The PDK used here is ASAP7 with modified .lib files: the timing, capacitance and power values were changed, while the .lef, .gds and wire RC files are unchanged. All results below are for the modified .lib, and differ from what the original PDK gives.

File: config.mk
export PLATFORM = asap7
export DESIGN_NAME = instruction_fetch_unit
export DESIGN_NICKNAME = d
export VERILOG_FILES = /design/src/rtl/instruction_fetch_unit.sv
export SDC_FILE = /design/constraint.sdc
export NUM_CORES = 1
export LEC_CHECK = 0
export ABC_CLOCK_PERIOD_IN_PS = 245
export BC_NLDM_LIB_FILES = /design/modified/asap7sc7p5t_AO_RVT_FF_nldm_211120.lib /design/modified/asap7sc7p5t_INVBUF_RVT_FF_nldm_220122.lib /design/modified/asap7sc7p5t_OA_RVT_FF_nldm_211120.lib /design/modified/asap7sc7p5t_SIMPLE_RVT_FF_nldm_211120.lib /design/modified/asap7sc7p5t_SEQ_RVT_FF_nldm_220123.lib
export BUFFER_PORTS_ARGS = -buffer_cell BUFx2_ASAP7_75t_R
export CAP_MARGIN = 15
export CORE_UTILIZATION = 30
export CORNER = BC
export CTS_CLUSTER_SIZE = 20
export DETAILED_ROUTE_END_ITERATION = 12
export GPL_TIMING_DRIVEN = 0
export SETUP_SLACK_MARGIN = 5.0
export SLEW_MARGIN = 20
export SYNTH_ARGS = -nofsm -noshare
export SYNTH_HDL_FRONTEND = slang
export SYNTH_SLANG_ARGS = --single-unit
File: constraint.sdc
# times in ps, capacitances in fF
create_clock -name clk -period 245 [get_ports clk]
set_clock_uncertainty 15 [all_clocks]
set_input_delay 12.25 -clock clk [delete_from_list [all_inputs] [get_ports clk]]
set_output_delay 12.25 -clock clk [all_outputs]
set_load 3 [all_outputs]
File: src/rtl/instruction_fetch_unit.sv
// Fetch stage: owns the PC, reads instruction memory, and feeds decode
// through a 2-entry buffer with valid/ready handshake and redirect flush.
module instruction_fetch_unit #(
   parameter logic [31:0] RESET_PC = 32'h0000_0000
) (
   input  logic        clk,
   input  logic        rst_n,
   output logic [31:0] readAddress,
   input  logic [31:0] instruction,
   input  logic        fetchEnable,
   input  logic        redirectValid,
   input  logic [31:0] redirectTarget,
   output logic        instrValid,
   input  logic        instrReady,
   output logic [31:0] instrOut,
   output logic [31:0] instrPc
);

   typedef struct packed {
      logic [31:0] pc;
      logic [31:0] word;
   } entry_t;

   entry_t      fifo [2];
   logic [31:0] fetch_pc;
   logic [1:0]  count;
   logic        rd_ptr;
   logic        wr_ptr;
   logic        pop;
   logic        capture;

   assign instrValid  = (count != 2'd0);
   assign pop         = instrValid & instrReady;
   assign capture     = fetchEnable & ~redirectValid
                      & ((count != 2'd2) | pop);
   assign readAddress = fetch_pc;
   assign instrOut    = fifo[rd_ptr].word;
   assign instrPc     = fifo[rd_ptr].pc;

   // Redirect wins: flush pointers and count, restart at aligned target.
   always_ff @(posedge clk or negedge rst_n) begin
      if (!rst_n) begin
         fetch_pc <= RESET_PC;
         count    <= 2'd0;
         rd_ptr   <= 1'b0;
         wr_ptr   <= 1'b0;
      end else if (redirectValid) begin
         fetch_pc <= {redirectTarget[31:2], 2'b00};
         count    <= 2'd0;
         rd_ptr   <= 1'b0;
         wr_ptr   <= 1'b0;
      end else begin
         if (capture) begin
            fetch_pc <= fetch_pc + 32'd4;
            wr_ptr   <= ~wr_ptr;
         end
         if (pop) begin
            rd_ptr <= ~rd_ptr;
         end
         count <= count + {1'b0, capture} - {1'b0, pop};
      end
   end

   always_ff @(posedge clk or negedge rst_n) begin
      if (!rst_n) begin
         fifo[0] <= '0;
         fifo[1] <= '0;
      end else if (capture) begin
         fifo[wr_ptr] <= '{pc: fetch_pc, word: instruction};
      end
   end

endmodule

File: asap7_excerpts/config.mk
# Excerpt of asap7/config.mk
# A value set with ?= is a default, which the design's own settings replace.
export DONT_USE_CELLS          = *x1p*_ASAP7* *xp*_ASAP7*
export DONT_USE_CELLS          += SDF* ICG*
export PLACE_DENSITY ?= 0.60
export MIN_ROUTING_LAYER       ?= M2
export MIN_CLK_ROUTING_LAYER   ?= M4
export MAX_ROUTING_LAYER       ?= M7
File: asap7_excerpts/tech.lef
# Excerpt of asap7/lef/asap7_tech_1x_201209.lef
LAYER M2
  TYPE ROUTING ;
  DIRECTION HORIZONTAL ;
  WIDTH 0.018 ;
  PITCH 0.045 0.036 ;
END M2
LAYER M3
  TYPE ROUTING ;
  DIRECTION VERTICAL ;
  PITCH 0.036 ;
  WIDTH 0.018 ;
END M3
LAYER M4
  TYPE ROUTING ;
  DIRECTION HORIZONTAL ;
  PITCH 0.048 ;
  WIDTH 0.024 ;
END M4
LAYER M5
  TYPE ROUTING ;
  DIRECTION VERTICAL ;
  PITCH 0.048 ;
  WIDTH 0.024 ;
END M5
LAYER M6
  TYPE ROUTING ;
  DIRECTION HORIZONTAL ;
  PITCH 0.064 ;
  WIDTH 0.032 ;
END M6
LAYER M7
  TYPE ROUTING ;
  DIRECTION VERTICAL ;
  PITCH 0.064 ;
  WIDTH 0.032 ;
  TYPE ROUTING ;
  DIRECTION VERTICAL ;
END M7
# Excerpt of asap7/lef/asap7sc7p5t_28_R_1x_220121a.lef
SITE asap7sc7p5t
  CLASS CORE ;
  SIZE 0.054 BY 0.270 ;
END asap7sc7p5t
File: asap7_excerpts/setRC.tcl
# Excerpt of asap7/setRC.tcl
# Resistance in kohm and capacitance in fF, per um of wire. Final timing uses extracted values instead.
set_layer_rc -layer M2 -resistance 4.62311E-02 -capacitance 1.84542E-01
set_layer_rc -layer M3 -resistance 3.63251E-02 -capacitance 1.53955E-01
set_layer_rc -layer M4 -resistance 2.03083E-02 -capacitance 1.89434E-01
set_layer_rc -layer M5 -resistance 1.93005E-02 -capacitance 1.71593E-01
set_layer_rc -layer M6 -resistance 1.18619E-02 -capacitance 1.76146E-01
set_layer_rc -layer M7 -resistance 1.25311E-02 -capacitance 1.47030E-01
set_wire_rc -signal -resistance 3.23151E-02 -capacitance 1.73323E-01
set_wire_rc -clock -resistance 5.13971E-02 -capacitance 1.44549E-01
File: asap7_excerpts/modified/cells.lib
/* modified .lib: these are not the original PDK's values */
/* An excerpt, not the whole library; the values are the modified ones that the flow read. It holds,
   for a selection of cell families, the type with the most total area after synthesis (run 1). It
   also covers part of the worst setup path after layout (run 1). Some of that path's arcs have
   their delay table, with only the index points near the path's slews and loads. Of an arc's
   conditions, only those that set its delay on the path are kept. The other tables are samples, cut
   to their first index points. Units and nominal conditions, the same in each file, are given once.
   Everything else is left out. */
/* /design/modified/asap7sc7p5t_AO_RVT_FF_nldm_211120.lib (modified) */
library (asap7sc7p5t_AO_RVT_FF_nldm_211120) {
  delay_model : table_lookup;
  capacitive_load_unit (1,ff);
  leakage_power_unit : "1pW";
  time_unit : "1ps";
  voltage_unit : "1V";
  nom_voltage : 0.77;
  lu_table_template (delay_template_7x7_x1) {
    variable_1 : input_net_transition;
    variable_2 : total_output_net_capacitance;
  }
  power_lut_template (power_template_7x7_x1) {
    variable_1 : input_transition_time;
    variable_2 : total_output_net_capacitance;
  }
  cell (AO21x1_ASAP7_75t_R) {
    area : 0.08748;
    leakage_power () {
      value : 177.973;
    }
    pin (Y) {
      direction : output;
      function : "(A1 * A2) + (B)";
      internal_power () {
        related_pin : "B";
        when : "(!A1 * !A2)";
        rise_power (power_template_7x7_x1) {
          index_1 ("5, 10");
          index_2 ("0.72, 1.44");
          values ( \
            "0.156949, 0.164333", \
            "0.149413, 0.155489" \
          );
        }
      }
    }
    pin (A1) {
      direction : input;
      capacitance : 0.446406;
    }
    pin (A2) {
      direction : input;
      capacitance : 0.456605;
    }
    pin (B) {
      direction : input;
      capacitance : 0.456813;
    }
  }
  cell (AO222x2_ASAP7_75t_R) {
    area : 0.17496;
    pin (Y) {
      direction : output;
      function : "(A1 * A2) + (B1 * B2) + (C1 * C2)";
      timing () {
        related_pin : "B1";
        timing_sense : positive_unate;
        timing_type : combinational;
        when : "(A1 * !A2 * B2 * C1 * !C2)";
        cell_fall (delay_template_7x7_x1) {
          index_1 ("5, 10");
          index_2 ("1.44, 2.88, 5.76");
          values ( \
            "36.3395, 40.1284, 46.2019", \
            "37.6373, 41.4538, 47.5475" \
          );
        }
      }
    }
    pin (A1) {
      direction : input;
      capacitance : 0.440646;
    }
    pin (A2) {
      direction : input;
      capacitance : 0.41607;
    }
    pin (B1) {
      direction : input;
      capacitance : 0.437885;
    }
    pin (B2) {
      direction : input;
      capacitance : 0.404468;
    }
    pin (C1) {
      direction : input;
      capacitance : 0.469701;
    }
    pin (C2) {
      direction : input;
      capacitance : 0.438734;
    }
  }
}
/* /design/modified/asap7sc7p5t_INVBUF_RVT_FF_nldm_220122.lib (modified) */
library (asap7sc7p5t_INVBUF_RVT_FF_nldm_211120) {
  lu_table_template (delay_template_7x7_x1) {
    variable_1 : input_net_transition;
    variable_2 : total_output_net_capacitance;
  }
  cell (BUFx2_ASAP7_75t_R) {
    area : 0.0729;
    leakage_power () {
      value : 149.603;
    }
    pin (Y) {
      direction : output;
      function : "A";
      timing () {
        related_pin : "A";
        timing_sense : positive_unate;
        timing_type : combinational;
        cell_rise (delay_template_7x7_x1) {
          index_1 ("5, 10, 20");
          index_2 ("1.44, 2.88, 5.76");
          values ( \
            "10.6514, 12.571, 15.9749", \
            "11.9312, 13.846, 17.252", \
            "14.1994, 16.1022, 19.4995" \
          );
        }
      }
    }
    pin (A) {
      direction : input;
      capacitance : 0.473174;
    }
  }
  cell (INVx1_ASAP7_75t_R) {
    area : 0.04374;
    leakage_power () {
      value : 68.8202;
    }
    pin (Y) {
      direction : output;
      function : "!A";
      timing () {
        related_pin : "A";
        timing_sense : negative_unate;
        timing_type : combinational;
        cell_rise (delay_template_7x7_x1) {
          index_1 ("5, 10, 20");
          index_2 ("0.72, 1.44, 2.88");
          values ( \
            "6.48656, 8.95298, 13.7826", \
            "8.33247, 11.0532, 15.8611", \
            "10.9448, 14.5588, 20.2536" \
          );
        }
      }
    }
    pin (A) {
      direction : input;
      capacitance : 0.635856;
    }
  }
}
/* /design/modified/asap7sc7p5t_OA_RVT_FF_nldm_211120.lib (modified) */
library (asap7sc7p5t_OA_RVT_FF_nldm_211120) {
  lu_table_template (delay_template_7x7_x1) {
    variable_1 : input_net_transition;
    variable_2 : total_output_net_capacitance;
  }
  power_lut_template (power_template_7x7_x1) {
    variable_1 : input_transition_time;
    variable_2 : total_output_net_capacitance;
  }
  cell (OA21x2_ASAP7_75t_R) {
    area : 0.10206;
    leakage_power () {
      value : 226.131;
    }
    pin (Y) {
      direction : output;
      function : "(A1 * B) + (A2 * B)";
      timing () {
        related_pin : "A1";
        timing_sense : positive_unate;
        timing_type : combinational;
        cell_rise (delay_template_7x7_x1) {
          index_1 ("5, 10");
          index_2 ("1.44, 2.88");
          values ( \
            "19.8829, 23.1", \
            "21.7408, 24.9586" \
          );
        }
      }
      internal_power () {
        related_pin : "B";
        when : "(!A1 * A2)";
        rise_power (power_template_7x7_x1) {
          index_1 ("5, 10, 20");
          index_2 ("1.44, 2.88, 5.76");
          values ( \
            "0.24321, 0.254465, 0.267007", \
            "0.236601, 0.24711, 0.260318", \
            "0.231274, 0.238794, 0.243426" \
          );
        }
      }
    }
    pin (A1) {
      direction : input;
      capacitance : 0.525603;
    }
    pin (A2) {
      direction : input;
      capacitance : 0.551216;
    }
    pin (B) {
      direction : input;
      capacitance : 0.540873;
    }
  }
}
/* /design/modified/asap7sc7p5t_SIMPLE_RVT_FF_nldm_211120.lib (modified) */
library (asap7sc7p5t_SIMPLE_RVT_FF_nldm_250407) {
  lu_table_template (delay_template_7x7) {
    variable_1 : input_net_transition;
    variable_2 : total_output_net_capacitance;
  }
  cell (AND2x2_ASAP7_75t_R) {
    area : 0.08748;
    pin (Y) {
      direction : output;
      function : "(A * B)";
      timing () {
        related_pin : "A";
        timing_sense : positive_unate;
        timing_type : combinational;
        cell_fall (delay_template_7x7) {
          index_1 ("10, 20");
          index_2 ("1.44, 2.88, 5.76");
          values ( \
            "19.7878, 22.4953, 27.1031", \
            "23.7788, 26.4877, 31.1004" \
          );
        }
      }
    }
    pin (A) {
      direction : input;
      capacitance : 0.520285;
    }
    pin (B) {
      direction : input;
      capacitance : 0.53085;
    }
  }
  cell (AND3x1_ASAP7_75t_R) {
    area : 0.08748;
    cell_leakage_power : 96.7234;
    leakage_power () {
      value : 96.7234;
    }
    pin (Y) {
      direction : output;
      function : "(A * B * C)";
    }
    pin (A) {
      direction : input;
      capacitance : 0.601056;
    }
    pin (B) {
      direction : input;
      capacitance : 0.563451;
    }
    pin (C) {
      direction : input;
      capacitance : 0.593784;
    }
  }
  cell (NAND2x1_ASAP7_75t_R) {
    area : 0.08748;
    cell_leakage_power : 81.7855;
    leakage_power () {
      value : 81.7855;
    }
    pin (Y) {
      direction : output;
      function : "(!A) + (!B)";
      timing () {
        related_pin : "A";
        timing_sense : negative_unate;
        timing_type : combinational;
        cell_rise (delay_template_7x7) {
          index_1 ("5, 10");
          index_2 ("0.72, 1.44, 2.88");
          values ( \
            "10.4692, 13.1722, 18.4266", \
            "12.6819, 15.4011, 20.6912" \
          );
        }
      }
    }
    pin (A) {
      direction : input;
      capacitance : 1.10056;
    }
    pin (B) {
      direction : input;
      capacitance : 1.10216;
    }
  }
  cell (NOR2x1_ASAP7_75t_R) {
    area : 0.08748;
    cell_leakage_power : 74.7728;
    leakage_power () {
      value : 74.7728;
    }
    pin (Y) {
      direction : output;
      function : "(!A * !B)";
      timing () {
        related_pin : "A";
        timing_sense : negative_unate;
        timing_type : combinational;
        cell_rise (delay_template_7x7) {
          index_1 ("5, 10");
          index_2 ("0.72, 1.44");
          values ( \
            "9.19834, 11.7593", \
            "10.8506, 13.4933" \
          );
        }
      }
    }
    pin (A) {
      direction : input;
      capacitance : 1.1657;
    }
    pin (B) {
      direction : input;
      capacitance : 1.18148;
    }
  }
  cell (OR2x2_ASAP7_75t_R) {
    area : 0.08748;
    pin (Y) {
      direction : output;
      function : "(A) + (B)";
      timing () {
        related_pin : "B";
        timing_sense : positive_unate;
        timing_type : combinational;
        cell_fall (delay_template_7x7) {
          index_1 ("20, 40");
          index_2 ("2.88, 5.76, 11.52");
          values ( \
            "21.3282, 25.1085, 31.7624", \
            "25.652, 29.5016, 36.2497" \
          );
        }
      }
    }
    pin (A) {
      direction : input;
      capacitance : 0.528189;
    }
    pin (B) {
      direction : input;
      capacitance : 0.526279;
    }
  }
  cell (OR3x1_ASAP7_75t_R) {
    area : 0.08748;
    cell_leakage_power : 94.6487;
    leakage_power () {
      value : 94.6487;
    }
    pin (Y) {
      direction : output;
      function : "(A) + (B) + (C)";
      timing () {
        related_pin : "A";
        timing_sense : positive_unate;
        timing_type : combinational;
        cell_fall (delay_template_7x7) {
          index_1 ("40, 80");
          index_2 ("1.44, 2.88, 5.76");
          values ( \
            "26.8387, 30.8586, 37.7984", \
            "32.9807, 37.0293, 43.9966" \
          );
        }
      }
    }
    pin (A) {
      direction : input;
      capacitance : 0.601399;
    }
    pin (B) {
      direction : input;
      capacitance : 0.564132;
    }
    pin (C) {
      direction : input;
      capacitance : 0.594567;
    }
  }
  cell (OR5x1_ASAP7_75t_R) {
    area : 0.11664;
    pin (Y) {
      direction : output;
      function : "(A) + (B) + (C) + (D) + (E)";
      timing () {
        related_pin : "E";
        timing_sense : positive_unate;
        timing_type : combinational;
        cell_fall (delay_template_7x7) {
          index_1 ("10, 20");
          index_2 ("1.44, 2.88");
          values ( \
            "32.6702, 37.4197", \
            "34.0106, 38.7534" \
          );
        }
      }
    }
    pin (A) {
      direction : input;
      capacitance : 0.521953;
    }
    pin (B) {
      direction : input;
      capacitance : 0.48068;
    }
    pin (C) {
      direction : input;
      capacitance : 0.478836;
    }
    pin (D) {
      direction : input;
      capacitance : 0.47921;
    }
    pin (E) {
      direction : input;
      capacitance : 0.516717;
    }
  }
  cell (TIEHIx1_ASAP7_75t_R) {
    area : 0.04374;
    cell_leakage_power : 1.58267;
    leakage_power () {
      value : 1.58267;
    }
    pin (H) {
      direction : output;
      function : "1";
    }
  }
  cell (XNOR2x2_ASAP7_75t_R) {
    area : 0.16038;
    cell_leakage_power : 219.198;
    leakage_power () {
      value : 219.198;
    }
    pin (Y) {
      direction : output;
      function : "(A * B) + (!A * !B)";
      timing () {
        related_pin : "A";
        timing_sense : non_unate;
        timing_type : combinational;
        cell_rise (delay_template_7x7) {
          index_1 ("5, 10, 20");
          index_2 ("1.44, 2.88");
          values ( \
            "18.2471, 20.2424", \
            "19.2638, 21.2639", \
            "21.0434, 23.0409" \
          );
        }
      }
    }
    pin (A) {
      direction : input;
      capacitance : 0.876614;
    }
    pin (B) {
      direction : input;
      capacitance : 0.821615;
    }
  }
}
/* /design/modified/asap7sc7p5t_SEQ_RVT_FF_nldm_220123.lib (modified) */
library (asap7sc7p5t_SEQ_RVT_FF_nldm_220123) {
  lu_table_template (delay_template_7x7) {
    variable_1 : input_net_transition;
    variable_2 : total_output_net_capacitance;
  }
  power_lut_template (passive_power_template_7x1) {
    variable_1 : input_transition_time;
  }
  cell (DFFASRHQNx1_ASAP7_75t_R) {
    area : 0.37908;
    leakage_power () {
      value : 257.406;
    }
    pin (QN) {
      direction : output;
      function : "IQN";
      timing () {
        related_pin : "CLK";
        timing_sense : non_unate;
        timing_type : rising_edge;
        cell_fall (delay_template_7x7) {
          index_1 ("5, 10, 20");
          index_2 ("5.76, 11.52");
          values ( \
            "76.6903, 97.819", \
            "78.7779, 99.9057", \
            "82.5928, 103.717" \
          );
        }
      }
    }
    pin (CLK) {
      direction : input;
      capacitance : 0.427679;
      internal_power () {
        when : "(!D * !RESETN * !SETN * !QN)";
        rise_power (passive_power_template_7x1) {
          index_1 ("5, 10, 20");
          values ( \
            "0.297705, 0.293397, 0.289225" \
          );
        }
      }
    }
    pin (D) {
      direction : input;
      capacitance : 0.529915;
    }
    pin (RESETN) {
      direction : input;
      capacitance : 0.682473;
    }
    pin (SETN) {
      direction : input;
      capacitance : 0.989791;
    }
    ff (IQN,IQNN) {
      clear : "!SETN";
      clocked_on : "CLK";
      next_state : "!D";
      preset : "!RESETN";
    }
  }
}
# results with the modified .lib
-- After elaboration in Yosys (flattened, before gate mapping)
Index checks and enable logic that the tools add are counted.
- bits in registers: 164
- bits of input ports: 69
- word-level logic and storage cells: 41
- output and inout port bits: 97
- multiplexer cells: 13
- bitwise gates (word level): 9
- eq/ne operators: 1
- add/subtract/negate cells: 3
- magnitude comparators: 3
- reduce and logical (&&, ||, !) cells: 4
- operator list (operator ; count):
    $mux W64 ; 4
    $bwmux W128 ; 1
    $demux W64 S1 ; 1
    $mux W32 ; 2
    $add A32 B3 Y32 const B ; 1
    $reduce_bool A2 Y1 ; 3
    $ge A2 B2 Y1 const B ; 2
    $mux W1 ; 4
    $not A1 Y2 ; 2
    $and A1 B1 Y1 ; 3
    $not A1 Y1 ; 3
    $add A2 B1 Y2 ; 1
    $lt A2 B1 Y1 const B ; 1
    $mux W2 ; 1
    $ne A2 B2 Y1 const B ; 1
    $sub A2 B1 Y2 ; 1
    $logic_and A1 B1 Y1 ; 1
    $or A1 B1 Y1 ; 1

-- Longest topological paths before layout
Gate-level depths: netlist (run 1).
- depth in word-level cells: 7
- depth in mapped cells: 8
- gate-level depth less buffers: 5

-- Worst setup path after synthesis (run 1)
OpenSTA, ideal clock, no wires.
- path kind: reg2reg
- start: register fetch_pc[2], in the netlist readAddress[2]
- end: register fetch_pc[24], in the netlist readAddress[24]
- stages on the path, launching flop included: 8
- setup time: 8.7 ps
- buffers on the path: 2
- required time: 221.3 ps
- clock period less this slack: 254.2 ps
- setup slack: -9.2 ps
- data arrival time: 230.5 ps
- path through: DFFASRHQNx1 OR5x1 BUFx6f OR3x1 BUFx6f OR5x1 AND2x2 AO222x2
- cells in the longest elaborated chain, start to end: 3
- ends and longest elaborated chain (what ; RTL line ; RTL):
    start, declared ; 25 ; logic [31:0] fetch_pc;
    start signal, assigned ; 48 ; fetch_pc <= {redirectTarget[31:2], 2'b00};
    start signal, assigned ; 54 ; fetch_pc <= fetch_pc + 32'd4;
    $add A32 B3 Y32 ; 54 ;
    $mux W32 ; 53 ; if (capture) begin
    $mux W32 ; 47 ; end else if (redirectValid) begin
Every way passes these cells. The select of a mux whose other input is x is not followed.
A chain may end at the register's enable or synchronous reset.

-- Final worst setup path (run 1)
- start: register fetch_pc[17], in the netlist readAddress[17]
- end: register fetch_pc[24], in the netlist readAddress[24]
Same word-level chain as after synthesis.

-- Cells and area after synthesis (run 1), for the excerpt's cell types
- instances and area (library cell ; count ; area of all instances (sq um)):
    DFFASRHQNx1 ; 158 ; 59.895
    OA21x2 ; 127 ; 12.962
    AO21x1 ; 97 ; 8.486
    NAND2x1 ; 96 ; 8.398
    BUFx2 ; 77 ; 5.613
    INVx1 ; 106 ; 4.636
    OR3x1 ; 48 ; 4.199
    NOR2x1 ; 41 ; 3.587
    AND3x1 ; 38 ; 3.324
    AND2x2 ; 9 ; 0.787
    AO222x2 ; 4 ; 0.700
    OR5x1 ; 6 ; 0.700
    OR2x2 ; 6 ; 0.525
    XNOR2x2 ; 1 ; 0.160
    TIEHIx1 ; 1 ; 0.044
    other types (16) ; 59 ; 7.523
    total ; 874 ; 121.539

-- Worst setup path after layout (run 1), arc by arc
With extracted wires. A load is pins plus wire; the timer also models wire resistance, so a delay can differ from the table's value at that load.
- path kind: reg2reg
- clock arrival at the launching flip-flop: 49.3 ps
- arcs (library cell ; timing arc ; transitions ; input wire delay (ps) ; slew at the input (ps) ; fanout ; load capacitance (fF) ; arc delay (ps)):
    DFFASRHQNx1 ; CLK to QN ; rise to fall ; 0.0 ; 9.5 ; 6 ; 6.19 ; 79.9
    OR3x1 ; A to Y ; fall to fall ; 0.4 ; 59.6 ; 4 ; 3.31 ; 34.8
    OR2x2 ; B to Y ; fall to fall ; 0.3 ; 21.0 ; 2 ; 3.53 ; 22.2
    OR5x1 ; E to Y ; fall to fall ; 0.3 ; 12.7 ; 3 ; 1.74 ; 34.0
    AND2x2 ; A to Y ; fall to fall ; 0.1 ; 16.1 ; 1 ; 0.50 ; 20.5
    AO222x2 ; B1 to Y ; fall to fall ; 0.0 ; 6.2 ; 1 ; 0.60 ; 34.4
- data arrival time: 276.2 ps
- required time: 270.8 ps
- setup slack: -5.4 ps

# results with the modified .lib
==> results.md, run 1 <==
* Register area at ~60 sq um
* Sink Count at ~160
* DIE HEIGHT at roughly 22 um
* Routed Antenna Nets at 0
* H-tree depth reported by CTS at 4
* Leakage at 148 nW
* 1st-iter DRT viols at between 150 and 200
* Hold WS at approximately 3.7 ps
* Fin crit period at 250 ps
* DIE WIDTH at approximately 22 um
* Wirelength per Cell at between 2 and 2.5 um
* Worst Path Required at approximately 270 ps
* Clock slew at reported path FFs at around 9.5 ps
* Die area at between 400 and 500 sq um
* CP delay by family, top: simple AND/OR/NAND/NOR gates
* Layout area overhead at 45.9%
* Status: finished with violations
* Pre-CTS WS at -25.9 ps
* VDD IR-drop max at ~7.1 mV
* Post-Syn Instances at 874
* Number of global-route vias before repair at 10200
* GR Overflow Total at 0
* Mean post-synth cell area at between 0.1 and 0.15 sq um
* Most frequent cells in the layout: BUFx2, DFFASRHQNx1, TIEHIx1
* Hold crit path type: in2reg
* Area occupied by multi-input gates at 51.2 sq um
* All-layer global routing usage at 8.94%
* #FFs+latches synth at 158
* TritonCTS buffer count at 17
* Pin count of the biggest net entering global routing at 65
* Layout Cells excl Fill at 1702
* First-pass detailed-route iteration total at 4
* Via density at approximately 6.4
* Rel. slew slack at roughly 66%
* CP Max Fanout at 6
* Crit Path Class: reg2reg
* Netlist Area Pre-Place at between 100 and 150 sq um
* Worst-margin pin slew at 108 ps
* CTS Buffer Depth at 2
* Failing checks: negative setup slack
* First-pass GRT wire length at 5.45 mm
* Core area at 401 sq um
* Final slew viol count at 0
* CP Launch Type: flop
* Max-Cap Viols at 0
* M2 wire length at 1.37 mm
* Largest stage delay on the critical path at 80 ps
* DR vias at approximately 11000
* DP HPWL at 2.32 mm
* Root Buffer Master: BUFx4
* Final Hold Viols at 0
* CTS tree: done
* Final setup viols at 7
* Share of layout cells above drive strength 1 at about 49%
* Total power divided by cell area at a little over 20000 nW/um^2
* M4 routed WL at 345 um
* Initial Util at between 30 and 40%
* Slowest stage cell on the critical path: DFFASRHQNx1
* Fill cells at between 2000 and 2500
* Max Freq at 3990 MHz
* Cell row count at 74
* Worst-Skew Late Latency at approximately 50 ps
* PortBufs at about 160
* Diodes inserted at 0
* RePlAce Congestion at roughly 0.55
* Sequential share of the synthesized area at between 40% and 50%
* Worst path bufs/invs at 0
* Arrival @ worst endpoint at approximately 280 ps
* Crit-path cells: OR3x1, OR2x2, OR5x1, AND2x2, AO222x2
* Drt drc at 0
* Final WS setup at -5.39 ps
* Total Wirelength at around 3.6 mm
* Fin nets at 1610
* Most common cell after layout, fill and taps aside: BUFx2
* Fin crit share at 102%
* RSZ-0062 raised after global routing: true
* I/O Pins at ~170
* Placed Cells incl. Taps at ~1300
* Setup crit end kind: flop
* Syn. warnings at 1
* Library cells used by synthesis at 31
* M3 WL post-DR at around 1.8 mm
-- logic make-up (layout without fill, tap and decap cells) --
logic type | after synthesis | count (layout) | synth area share [%]
xor+xnor | 2 | 2 | 0.264
compound gates | 263 | 263 | 22.2
simple gates | 262 | 262 | 19.4
flops | 158 | 158 | 49.3
other cells | 2 | 162 | 0.0720
buf+inv | 187 | 707 | 8.82
-- timing repair --
action | CTS | global route
gates resized for setup | 33 | 21
cloned | 0 | 2
hold endpoints to repair | 255 | 28
hold buffers | 280 | 16
endpoints found under the setup margin | 190 | 154
setup buffers | 26 | 9
pin swaps | 19 | 16
-- cells in the mapped netlist --
master       number  area, sq um
TIEHIx1           1       0.0437
TIELOx1           1       0.0437
XNOR2x2           1        0.160
OR3x1            48         4.20
AO211x2           1        0.233
AO221x1          10         1.46
NOR3x1            4        0.642
BUFx3             2        0.175
BUFx2            77         5.61
AND3x1           38         3.32
BUFx6f            2        0.292
OR2x2             6        0.525
OA211x2           4        0.467
DFFASRHQNx1     158         59.9
XOR2x2            1        0.160
AO32x1           12         1.40
INVx1           106         4.64
OAI21x1           1        0.117
AO21x1           97         8.49
AO222x2           4        0.700
OR5x1             6        0.700
OR4x1             9        0.919
AOI221x1          1        0.204
AO22x1            2        0.262
AOI21x1           1        0.117
NAND2x1          96         8.40
AOI211x1          3        0.525
AND2x2            9        0.787
AND4x1            5        0.510
NOR2x1           41         3.59
OA21x2          127         13.0
-- metrics by stage --
step / TNS [ps] / total power, mW / instance area [sq um] / utilization, %
floorplan: -17.0 / 2.01 / 129 / -
global placement: -1046 / 2.30 / 145 / 36.0
detailed placement: -1163 / 2.31 / 145 / 36.2
CTS: -5.58 / 3.62 / 175 / 43.5
global route: -44.5 / 3.74 / 177 / 44.2
finish: -17.5 / 3.63 / 177 / 44.2
-- layer usage --
metal | GRT usage, % | part of all wire (%) | vias to the layer above
M4 | 3.16 | 9.6 | 114
M3 | 18.5 | 50 | 637
M6 | 0 | 0 | 0
M7 | 0 | 0 | -
M5 | 2.07 | 2.7 | 0
M1 | - | - | 4082
M2 | 19.9 | 38 | 6144
-- tightest hold or removal path, delay by kind of cell --
family                 cells  cell delay, ps
buffers and inverters      5              48
AOI/OAI and AO/OA          1              22
-- final timing paths --
check                                             from                     endpoint  slack [ps]  cells after the start
max                        readAddress[17]$_DFFE_PN0P_  readAddress[24]$_DFFE_PN0P_          -5                      5
min                                 redirectTarget[22]  readAddress[22]$_DFFE_PN0P_           4                      6
max reg2reg                readAddress[17]$_DFFE_PN0P_  readAddress[24]$_DFFE_PN0P_          -5                      5
min reg2reg                       fifo[12]$_DFFE_PN0P_         fifo[12]$_DFFE_PN0P_          48                      2
max in group asynchronous                        rst_n        fifo[124]$_DFFE_PN0P_         134                      8
min in group asynchronous                        rst_n         fifo[61]$_DFFE_PN0P_           4                      7
-- flip-flops by register name, indices dropped and copies added (netlist names) --
signal / cells
fifo: 124
readAddress: 30
count: 2
rd_ptr: 1
wr_ptr: 1
-- where the power goes --
part	switching [mW]	internal (mW)
clock network	0.364	0.803
registers	0.124	1.02
logic	0.548	0.763
-- layout make-up --
cell class,count,share of cell area [%]
tie,162,4.00
clock buffer,24,3.06
clock inverter,8,0.370
timing repair buffer,492,20.9
sequential,158,33.8
inverter,106,2.62
buffer,77,3.97
multi-input combinational,527,28.9
tap,148,2.43
(Power assumes the default switching activity.)
==> run 2, diff against run 1 <==
ABC_CLOCK_PERIOD_IN_PS = 240   (was 245)
clock period = 240 ps   (was 245 ps; I/O delays follow)
# results with the modified .lib
==> results.md, run 2 (same netlist as run 1, synthesis figures left out) <==
* Status: finished with violations (unchanged)
* Failing checks: negative setup slack (unchanged)
* Wirelength per Cell at 2.13 um (was 2.12 um)
* Max reg flops at 124 (unchanged)
* TritonCTS buffer count at 17 (unchanged)
* Fin nets at 1622 (was 1610)
* Worst-margin pin slew at 145 ps (was 108 ps)
* I/O Pins at 166 (unchanged)
* Root Buffer Master: BUFx4 (unchanged)
* Fin crit share at 104% (was 102%)
* Core area at 401 sq um (unchanged)
* All-layer global routing usage at 8.99% (was 8.94%)
* Final slew viol count at 0 (unchanged)
* Setup crit end kind: flop (unchanged)
* Initial Util at 30.3% (unchanged)
* Final setup viols at 9 (was 7)
* Max-Cap Viols at 0 (unchanged)
* Slowest stage cell on the critical path: DFFASRHQNx1 (unchanged)
* Final Hold Viols at 0 (unchanged)
* Number of global-route vias before repair at 10300 (was 10200)
* Hold crit path type: in2reg (unchanged)
* Reg-to-reg endpoint: readAddress[24]$_DFFE_PN0P_ (unchanged)
* Pin count of the biggest net entering global routing at 59 (was 65)
* Hold path endpoint: readAddress[7]$_DFFE_PN0P_ (was readAddress[22]$_DFFE_PN0P_)
* DR vias at 11100 (was 11000)
* CP delay by family, top: simple AND/OR/NAND/NOR gates (unchanged)
* Design area at 180 sq um (was 177 sq um)
* Cell row count at 74 (unchanged)
* Clock slew at reported path FFs at 10 ps (about the same)
* R2R cell count at 7 (was 5)
* Layout area overhead at 48.3% (was 45.9%)
* CTS Buffer Depth at 2 (unchanged)
* Register-to-register setup slack at -9 ps (was -5 ps)
* Fin crit period at 249 ps (was 250 ps)
* Leakage at 156 nW (was 148 nW)
* 1st-iter DRT viols at 206 (was 165)
* PortBufs at 158 (unchanged)
* DP HPWL at 2.37 mm (was 2.32 mm)
* Hold Path Origin: redirectTarget[7] (was redirectTarget[22])
* Arrival @ worst endpoint at 274 ps (was 276 ps)
* Total negative slack at -38.7 ps (was -17.5 ps)
* Final core utilization at 44.9% (was 44.2%)
* Diodes inserted at 0 (unchanged)
* Die area at 490 sq um (unchanged)
* RePlAce Congestion at 0.582 (was 0.552)
* CTS tree: done (unchanged)
* Worst Hold Depth at 6 (unchanged)
* First-pass detailed-route iteration total at 4 (unchanged)
* M3 WL post-DR at 1.83 mm (was 1.79 mm)
* Final WS setup at -8.69 ps (was -5.39 ps)
* Total Wirelength at 3.66 mm (was 3.61 mm)
* Via density at 6.46 (was 6.45)
* Most common cell after layout, fill and taps aside: BUFx2 (unchanged)
* Drt drc at 0 (unchanged)
* Rel. slew slack at 54.7% (was 66.4%)
* Sink Count at 158 (unchanged)
* Max Freq at 4020 MHz (was 3990 MHz)
* DIE WIDTH at 22.1 um (unchanged)
* M4 routed WL at 316 um (was 345 um)
* Routed Antenna Nets at 0 (unchanged)
* RSZ-0062 raised after global routing: true (unchanged)
* VDD IR-drop max at 5.45 mV (was 7.13 mV)
* Total power divided by cell area at 20000 nW/um^2 (was 20400 nW/um^2)
* First-pass GRT wire length at 5.47 mm (was 5.45 mm)
* Crit Path Class: reg2reg (unchanged)
* CP Max Fanout at 4 (was 6)
* H-tree depth reported by CTS at 4 (unchanged)
* Largest stage delay on the critical path at 59 ps (was 80 ps)
* DIE HEIGHT at 22.1 um (unchanged)
* Largest register by flop count: fifo (unchanged)
* Reg2reg start: readAddress[3]$_DFFE_PN0P_ (was readAddress[17]$_DFFE_PN0P_)
* Share of layout cells above drive strength 1 at 50.8% (was 48.9%)
* M2 wire length at 1.39 mm (was 1.37 mm)
* Crit-path cells: OR5x1, BUFx6f, OR3x1, BUFx6f, OR5x1, AND2x2, AO222x2 (was OR3x1, OR2x2, OR5x1, AND2x2, AO222x2)
* Worst path bufs/invs at 2 (was 0)
* GR Overflow Total at 0 (unchanged)
* Worst Path Required at 266 ps (was 271 ps)
* CP Launch Type: flop (unchanged)
* Worst-Skew Late Latency at 51 ps (was 50 ps)
* Area after DPL at 145 sq um (about the same)
* Most frequent cells in the layout: BUFx2, DFFASRHQNx1, TIEHIx1 (unchanged)
==> run 2: changes by cell type in the layout (fill, tap and decap cells not counted), moves of 2 or more <==
cell / previous run / this run
NAND2x1: 95 / 69
BUFx4f: 6 / 11
BUFx6f: 15 / 23
BUFx3: 47 / 58
BUFx2: 501 / 487
BUFx12f: 1 / 4
INVx2: 2 / 4
NAND2x2: 1 / 27
BUFx24: 4 / 2
==> run 2: area by class of cell <==
type / count / area (sq um)
tie cells: 162 / 7.09
clock inverters: 8 / 0.583
fillers: 2056 / 221
inverters: 106 / 4.65
clock buffers: 23 / 4.62
well taps: 148 / 4.32
flip-flops and latches: 158 / 59.9
multi-input cells: 527 / 52.5
repair buffers: 506 / 38.5
plain buffers: 75 / 7.99
==> run 2: what timing repair did <==
item / 4_1_cts / 5_1_grt
cloned: 1 / 4
hold endpoints to repair: 255 / 19
setup buffers: 43 / 3
pin swaps: 20 / 39
gates resized for setup: 38 / 82
setup endpoints to repair: 216 / 163
hold buffers: 283 / 14
==> run 2: routing by layer <==
metal	global-route usage, %	vias up	part of all wire, %
M7	0	-	0
M6	0	0	0
M5	2.63	2	3.5
M4	2.27	127	8.6
M3	18.4	707	50
M2	20.7	6116	38
M1	-	4106	-
==> run 2: how the worst max path moves through the flow <==
stage / end / slack, ps / cells after the start / startpoint
final: readAddress[24]$_DFFE_PN0P_ / -9 / 7 / readAddress[3]$_DFFE_PN0P_
after global routing: readAddress[24]$_DFFE_PN0P_ / -12 / 7 / readAddress[3]$_DFFE_PN0P_
after CTS: readAddress[24]$_DFFE_PN0P_ / -6 / 7 / readAddress[6]$_DFFE_PN0P_
after detailed placement: fifo[14]$_DFFE_PN0P_ / -30 / 8 / count[1]$_DFF_PN0_
after global placement: fifo[25]$_DFFE_PN0P_ / -31 / 8 / count[1]$_DFF_PN0_
after floorplan: readAddress[24]$_DFFE_PN0P_ / -14 / 7 / readAddress[2]$_DFFE_PN0P_
==> run 2: report_power, final <==
group	leakage (nW)	switching (mW)	internal, mW
logic	123	0.570	0.816
registers	25.0	0.139	1.05
clock network	8.36	0.355	0.685
==> run 2: worst register-to-register path: cells and delay by family, from the launching register on <==
kind / cells / stage delay [ps]
flops: 1 / 59
buf+inv: 2 / 24
compound gates: 1 / 34
simple gates: 4 / 106
==> run 2: per-stage QoR <==
stage,hold slack (ps),power [mW],cells,setup slack (ps)
final,0.568,3.61,1713,-8.69
after floorplan,-26.0,2.05,1034,-14.2
after CTS,-9.80,3.56,1696,-6.11
after global routing,-0.196,3.72,1713,-11.7
after global placement,10.4,2.35,1340,-31.0
after detailed placement,-0.563,2.36,1342,-30.4
